--- src/rtl/dc_ipu_shr_pipeline_ctrl.sv ---
// Elastic pipeline controller: turns an upstream valid/ready handshake into per-stage
// load enables and valid flags, with bubble collapsing, synchronous flush and a stall counter.
module dc_ipu_shr_pipeline_ctrl #(
    parameter int STAGES = 4,
    parameter int CNT_W  = 16,
    localparam int OCC_W = $clog2(STAGES + 1)
) (
    input  logic              clk,
    input  logic              nreset,
    input  logic              flush,
    input  logic              in_valid,
    output logic              in_ready,
    input  logic              out_ready,
    output logic              out_valid,
    output logic [STAGES-1:0] stage_en,
    output logic [STAGES-1:0] stage_valid,
    output logic [OCC_W-1:0]  occupancy,
    output logic              empty,
    output logic [CNT_W-1:0]  stall_cnt,
    input  logic              stall_cnt_clr
);

    logic [STAGES-1:0] v;
    logic [STAGES-1:0] v_next;
    logic [STAGES-1:0] rdy;
    logic              chain;
    logic              accept;
    logic              retire;

    // A stage can load when it is empty or the stage after it is moving; the
    // running 'chain' avoids reading back bits of the vector being built.
    always_comb begin
        // NOTE: every always_comb output gets a default first so no path leaves it unassigned (no latch).
        rdy   = '0;
        chain = out_ready;
        for (int i = STAGES - 1; i >= 0; i--) begin
            chain  = !v[i] | chain;
            rdy[i] = chain;
        end
    end

    assign stage_en  = flush ? '0 : rdy;
    assign in_ready  = !flush & rdy[0];
    assign out_valid = !flush & v[STAGES-1];
    assign accept    = in_valid & in_ready;
    assign retire    = out_valid & out_ready;

    always_comb begin
        v_next = v;
        if (flush) begin
            v_next = '0;
        end else begin
            if (rdy[0]) v_next[0] = in_valid;
            for (int i = 1; i < STAGES; i++) begin
                if (rdy[i]) v_next[i] = v[i-1];
            end
        end
    end

    // NOTE: sequential state uses non-blocking assignments so every register samples pre-edge values.
    always_ff @(posedge clk or negedge nreset) begin
        if (!nreset) begin
            v         <= '0;
            occupancy <= '0;
            stall_cnt <= '0;
        end else begin
            v <= v_next;

            if (flush)
                occupancy <= '0;
            else if (accept && !retire)
                occupancy <= occupancy + OCC_W'(1);
            else if (retire && !accept)
                occupancy <= occupancy - OCC_W'(1);

            // Clear wins over increment; the count sticks at all-ones.
            if (stall_cnt_clr)
                stall_cnt <= '0;
            else if (out_valid && !out_ready && !(&stall_cnt))
                stall_cnt <= stall_cnt + CNT_W'(1);
        end
    end

    assign stage_valid = v;
    assign empty       = (occupancy == '0);

endmodule

--- config.mk ---
export PLATFORM = asap7
export DESIGN_NAME = dc_ipu_shr_pipeline_ctrl
export DESIGN_NICKNAME = d
export VERILOG_FILES = /design/src/rtl/dc_ipu_shr_pipeline_ctrl.sv
export SDC_FILE = /design/constraint.sdc
export NUM_CORES = 1
export LEC_CHECK = 0
export ABC_AREA = 1
export BUFFER_PORTS_ARGS = -buffer_cell BUFx3_ASAP7_75t_R
export CELL_PAD_IN_SITES_DETAIL_PLACEMENT = 1
export CELL_PAD_IN_SITES_GLOBAL_PLACEMENT = 1
export CORE_ASPECT_RATIO = 0.7
export CORE_MARGIN = 1.5
export CORE_UTILIZATION = 30
export CORNER = WC
export CTS_BUF_LIST = BUFx8_ASAP7_75t_R
export CTS_CLUSTER_SIZE = 12
export DETAILED_ROUTE_END_ITERATION = 10
export GPL_TIMING_DRIVEN = 0
export PLACE_DENSITY_LB_ADDON = 0.1
export SYNTH_ARGS = -nofsm -noshare
export SYNTH_HDL_FRONTEND = slang
export SYNTH_SLANG_ARGS = --single-unit
--- constraint.sdc ---
# times in ps, capacitances in fF
create_clock -name clk -period 660 [get_ports clk]
set_clock_uncertainty 15 [all_clocks]
set_input_delay 132 -clock clk [delete_from_list [all_inputs] [get_ports clk]]
set_output_delay 132 -clock clk [all_outputs]
set_load 5 [all_outputs]
==> results of run 1 <==
[worst paths after layout]
kind / startpoint / slack [ps] / to
worst max-delay path: stage_valid[3] / 98 / stage_en[0]
worst min-delay path: nreset / 60 / stall_cnt[10]
worst max register to register: stall_cnt[0] / 156 / stall_cnt[2]
worst min register to register: occupancy[0] / 77 / occupancy[0]
max in group asynchronous: nreset / 541 / stall_cnt[2]
min in group clk: occupancy[0] / 77 / occupancy[0]
[power breakdown]
| part | switching (mW) | internal [mW] | leakage [nW] | total [mW] |
|---|---|---|---|---|
| clock network | 0.0108 | 0.0124 | 10.3 | 0.0232 |
| registers | 0.00278 | 0.0226 | 43.3 | 0.0254 |
| logic | 0.0174 | 0.0105 | 298 | 0.0282 |
| total | 0.0310 | 0.0455 | 351 | 0.0768 |
[metal layers]
layer / vias up / share of wire [%]
M2: 1003 / 48
M7: - / 0
M3: 47 / 44
M6: 0 / 0
M5: 0 / 4.1
M4: 29 / 3.7
M1: 704 / -
[critical path, stage by stage, from the launching register on]
cell and delay [ps]:
DFFASRHQNx1 118, NOR2x1 40, AND3x1 55, NAND2x1 32, AND2x2 41, BUFx2 29
BUFx3 34
[placed cells by master (no fill, tap or decap), drive strengths merged]
cell type  synthesis  final
BUF                7     44
INV               36     37
NOR2              33     33
DFFASRHQN         23     23
TIEHI              1     23
NAND2             21     21
OAI21             18     18
AOI21             13     13
NAND3             12     12
AND2              11     11
AO21               7      7
NOR3               5      5
AND3               4      4
XOR2               3      3
OA21               2      2
OAI22              1      1
[state kept, by name (all words and copies together), names as in the netlist]
register     count
occupancy        3
stage_valid      4
stall_cnt       16
[through the flow]
| step | cell area [sq um] | std cells |
|---|---|---|
| 6_report | 32.1 | 313 |
| 5_1_grt | 32.1 | 313 |
| 4_1_cts | 32.1 | 313 |
| 3_5_place_dp | 31.5 | 309 |
| 3_3_place_gp | 31.5 | 309 |
| 2_1_floorplan | 26.9 | 219 |
[cell families after synthesis]
| group | after synthesis | share of synthesized area, % |
|---|---|---|
| other | 1 | 0.168 |
| and+or+nand+nor | 86 | 38.0 |
| xor gates and xnor gates | 3 | 1.85 |
| AOI/OAI and AO/OA | 41 | 17.6 |
| DFF | 23 | 33.6 |
| buffers and inverters | 43 | 8.82 |
[area by class of cell]
cell class	instances	area (sq um)	area share, %
inverters	36	1.62	5.04
tie cells	23	1.01	3.13
flip-flops and latches	23	8.72	27.2
repair buffers	34	2.97	9.26
clock inverters	1	0.0437	0.136
plain buffers	7	0.671	2.09
well taps	56	1.63	5.09
clock buffers	3	0.525	1.63
multi-input cells	130	14.9	46.5
==> results by group, run 1 <==
Clocking
  – H-Tree Depth: 1
  – # resized after CTS: 0
  – Cts bufs inserted: 3
  – Clock latency on the worst-skew pair: 66 ps
  – # hold bufs at CTS: 0
  – # Post-CTS Setup Buffers: 0
  – Clock slew at reported path FFs: 25 ps
  – CTS tree: done
  – Clk sink count: 23
  – Longest Clk Path Bufs: 2
  – Root buf cell: BUFx8

STA
  – Max-slew violations: 0
  – Fmax: 1780 MHz
  – Final TNS setup: 0 ps
  – Smallest hold slack: 59.7 ps
  – Setup violations, final: 0
  – Final period util: 85.1%
  – Final hold viol count: 0
  – Max_slew headroom: between 60% and 70%
  – Setup WS post-layout: 98.1 ps
  – Worst-Margin Slew: 113 ps
  – RSZ-0062 raised after global routing: no
  – Tmin final: 562 ps

Route
  – Drt pass-1 iters: 2
  – DR WL M4: ~20 microns
  – Final antenna-violating net count: 0
  – DRC Markers: 0
  – WL M3: 238 microns
  – Post-Route WL: 541 microns
  – Vias: 1,783
  – DR iter-0 viols: 37
  – WL per Instance: 1.73 microns
  – M2 WL: 260 microns
  – Routed vias/inst: 5.70

Finish
  – Area Growth Syn to Fin: 23.6%
  – # diodes: 0
  – Nets@finish: 264
  – Proportion of layout cells with a drive suffix above 1: slightly above 30%
  – Final core occ: 38.4%
  – FILL cells: 536

Global route
  – Largest net degree at the start of global routing: 24
  – GRT busiest layer: M2
  – Grt M3 use: 8.12%
  – GRT overflow: 0
  – First-pass GRT wire length: 877 microns
  – GR Util All Layers: 4.61%
  – Vias in the first global route: 1,753
  – Grt M4 use: 1.75%
  – GR Util M2: 11.3%

Die
  – Die W: 14.1 microns
  – Initial Utilization: 31.0%
  – Ports: 36
  – Core Rows: 28
  – Total die area: 152 sq um
  – Core box area: 83.7 sq um
  – Die Height: 10.8 microns

Yosys
  – Sequential fraction of the synthesis area: about a third
  – Synth Area per Inst: 0.132 sq um
  – Cell taking the most area after synthesis: DFFASRHQNx1
  – Cells after Synth: 197
  – #FFs+latches synth: 23
  – Synth cell types: 23
  – FFs w/ async S/R, synth: 100%
  – Post-synth top cells: 33 x INVx1, 26 x NOR2x1, 23 x DFFASRHQNx1
  – Top_reg_cell synth: DFFASRHQNx1
  – Mapped Area: between 20 and 30 sq um
  – Area contributors post-synth: DFFASRHQNx1 34%, NOR2x1 8.8%, OAI21x1 8.1%
  – Most frequent cell after synthesis: INVx1
  – Synth top area share: 33.6%
  – YS warnings: 1

Critical path
  – Critical path startpoint category: flop
  – FF-to-FF path depth: 9
  – WS Path Type: flop to output pin
  – Maximum fanout along the worst path: 3
  – Critical Path End Type: output pin
  – Critical Path RT: 513 ps
  – Arrival @ worst endpoint: 415 ps

Pwr
  – Static leakage: between 300 and 400 nW
  – Peak VDD IR: 0.000887 V
  – Pwr Total: 0.0768 mW
  – Power Dens Cells: 2390 nW/um^2

Placement
  – # port buffers: 34
  – Pre-CTS setup slack: 138 ps
  – GP Congestion: 0.519
  – Hpwl dp: 441 microns

Worst hold path
  – Worst Hold Class: primary input to asynchronous set/reset pin

Flow run
  – Max cap viols: 0

Status
  – Status: finished clean
No activity file was read; power rests on OpenSTA's default activity.
==> run 2: changes to the inputs <==
--- a/config.mk
+++ b/config.mk
@@ -7,6 +7,7 @@
 export LEC_CHECK = 0
 export ABC_AREA = 1
 export BUFFER_PORTS_ARGS = -buffer_cell BUFx3_ASAP7_75t_R
+export CAP_MARGIN = 20
 export CELL_PAD_IN_SITES_DETAIL_PLACEMENT = 1
 export CELL_PAD_IN_SITES_GLOBAL_PLACEMENT = 1
 export CORE_ASPECT_RATIO = 0.7
@@ -17,6 +18,7 @@
 export CTS_CLUSTER_SIZE = 12
 export DETAILED_ROUTE_END_ITERATION = 10
 export GPL_TIMING_DRIVEN = 0
+export MAX_ROUTING_LAYER = M5
 export PLACE_DENSITY_LB_ADDON = 0.1
 export SYNTH_ARGS = -nofsm -noshare
 export SYNTH_HDL_FRONTEND = slang
==> run 2 against run 1 <==
Against the previous run: final cell count unchanged; critical path type unchanged; fmax about the same; global-route usage up 1.4 points; first-iteration DRC count unchanged; via count up 0.79%; sequential share of layout area unchanged; die area unchanged; register-to-register slack about the same; combinational power about the same; non-clock buffer count unchanged; sequential power about the same.
==> results by group, run 2 (same netlist as run 1, synthesis figures left out) <==
Status
  – Status: finished clean

Critical path
  – Critical Path End Type: output pin
  – WS Path Type: flop to output pin
  – Critical Path RT: 513 ps (about the same)
  – Worst path slowest cell: DFFASRHQNx1
  – Worst Setup SP: stage_valid[3]
  – Arrival @ worst endpoint: 415 ps (about the same)
  – Critical path startpoint category: flop
  – Maximum fanout along the worst path: 3 (unchanged)
  – CP max stage delay: 118 ps (about the same)
  – Reg2reg start: stall_cnt[0]
  – Critical-path cell list: NOR2x1 > AND3x1 > NAND2x1 > AND2x2 > BUFx2 > BUFx3

Global route
  – GRT overflow: 0 (unchanged)
  – First-pass GRT wire length: 878 microns (+0.11%)
  – Largest net degree at the start of global routing: 24 (unchanged)
  – GR Util All Layers: 5.99% (+1.4 points)
  – Vias in the first global route: 1,755 (+0.11%)

Die
  – Total die area: 152 sq um (unchanged)
  – Die W: 14.1 microns (unchanged)
  – Core box area: 83.7 sq um (unchanged)
  – Initial Utilization: 31.0% (unchanged)
  – Core Rows: 28 (unchanged)
  – Die Height: 10.8 microns (unchanged)
  – Ports: 36 (unchanged)

STA
  – Setup violations, final: 0 (unchanged)
  – Max-slew violations: 0 (unchanged)
  – Final period util: 85.2% (about the same)
  – RSZ-0062 raised after global routing: no
  – Smallest hold slack: 59.8 ps (+0.101 ps)
  – Setup WS post-layout: 97.5 ps (-0.561 ps)
  – Tmin final: 562 ps (+0.561 ps)
  – Final TNS setup: 0 ps (unchanged)
  – Fmax: 1780 MHz (about the same)
  – Max_slew headroom: 64.7% (about the same)
  – Worst-Margin Slew: 113 ps (-0.155 ps)
  – Final hold viol count: 0 (unchanged)

Clocking
  – Cts bufs inserted: 3 (unchanged)
  – H-Tree Depth: 1 (unchanged)
  – Root buf cell: BUFx8
  – Clk sink count: 23 (unchanged)
  – CTS tree: done
  – Clock slew at reported path FFs: 25 ps (about the same)
  – # Post-CTS Setup Buffers: 0 (unchanged)
  – Clock latency on the worst-skew pair: 65 ps (about the same)
  – # resized after CTS: 0 (unchanged)
  – Longest Clk Path Bufs: 2 (unchanged)
  – # hold bufs at CTS: 0 (unchanged)

Finish
  – Nets@finish: 264 (unchanged)
  – Commonest non-fill, non-tap cell in the layout: BUFx3
  – Proportion of layout cells with a drive suffix above 1: 30.4% (unchanged)
  – Post-route insts no fill: 313 (unchanged)
  – Area Growth Syn to Fin: 23.6% (unchanged)
  – # diodes: 0 (unchanged)
  – Most frequent cells in the layout: 35 x BUFx3, 34 x INVx1, 26 x NOR2x1
  – Biggest register: stall_cnt
  – Max reg flops: 16 (unchanged)

Pwr
  – Peak VDD IR: 0.000880 V (-0.89%)
  – Static leakage: 351 nW (unchanged)
  – Power Dens Cells: 2390 nW/um^2 (-0.13%)

Placement
  – Placed Cells: 309 (unchanged)
  – GP Congestion: 0.534 (+3.0%)
  – Hpwl dp: 441 microns (unchanged)
  – # port buffers: 34 (unchanged)
  – Pre-CTS setup slack: 138 ps (-0.0440 ps)

Worst hold path
  – Worst Hold Class: primary input to asynchronous set/reset pin

Route
  – Routed vias/inst: 5.74 (+0.79%)
  – DRC Markers: 0 (unchanged)
  – Vias: 1,797 (+0.79%)
  – DR iter-0 viols: 37 (unchanged)
  – Final antenna-violating net count: 0 (unchanged)
  – Drt pass-1 iters: 2 (unchanged)
  – Post-Route WL: 541 microns (unchanged)
  – WL per Instance: 1.73 microns (unchanged)

Flow run
  – Max cap viols: 0 (unchanged)
run 2: final timing paths:
path,to,slack (ps),cells past startpoint
max in group asynchronous,stall_cnt[5],541,1
min in group clk,occupancy[0],77,1
worst min register to register,occupancy[0],77,1
worst max register to register,stall_cnt[2],155,9
worst min-delay path,stall_cnt[10],60,1
worst max-delay path,stage_en[0],98,6
run 2: critical path, delay by kind of cell (launching register included):
kind / cells / cell delay, ps
buf+inv: 2 / 64
flops: 1 / 118
simple gates: 4 / 168
run 2: where the power goes:
group          internal, mW  switching (mW)
clock network        0.0124          0.0107
registers            0.0226         0.00278
logic                0.0105          0.0174
total                0.0455          0.0309
run 2: layer usage:
layer / vias to the layer above / wire length (microns) / GRT usage, %
M1: 704 / - / -
M4: 29 / 22 / 1.78
M5: 0 / 28 / 1.67
M6: 0 / 0 / -
M2: 1013 / 259 / 11.3
M3: 51 / 230 / 7.83
M7: - / 0 / -
run 2: stage by stage:
step	util, %	power, mW	instance area, sq um
5_1_grt	38.4	0.0800	32.1
4_1_cts	38.4	0.0779	32.1
3_3_place_gp	37.7	0.0545	31.5
2_1_floorplan	-	0.0468	26.9
3_5_place_dp	37.7	0.0546	31.5
6_report	38.4	0.0767	32.1
run 2: final cells by class:
type	count	area, sq um
Tie cell	23	1.01
Multi-Input combinational cell	130	14.9
Fill cell	536	51.6
Clock buffer	3	0.525
Tap cell	56	1.63
Sequential cell	23	8.72
Clock inverter	1	0.0437
Inverter	36	1.62
Timing Repair Buffer	34	2.97
Buffer	7	0.671
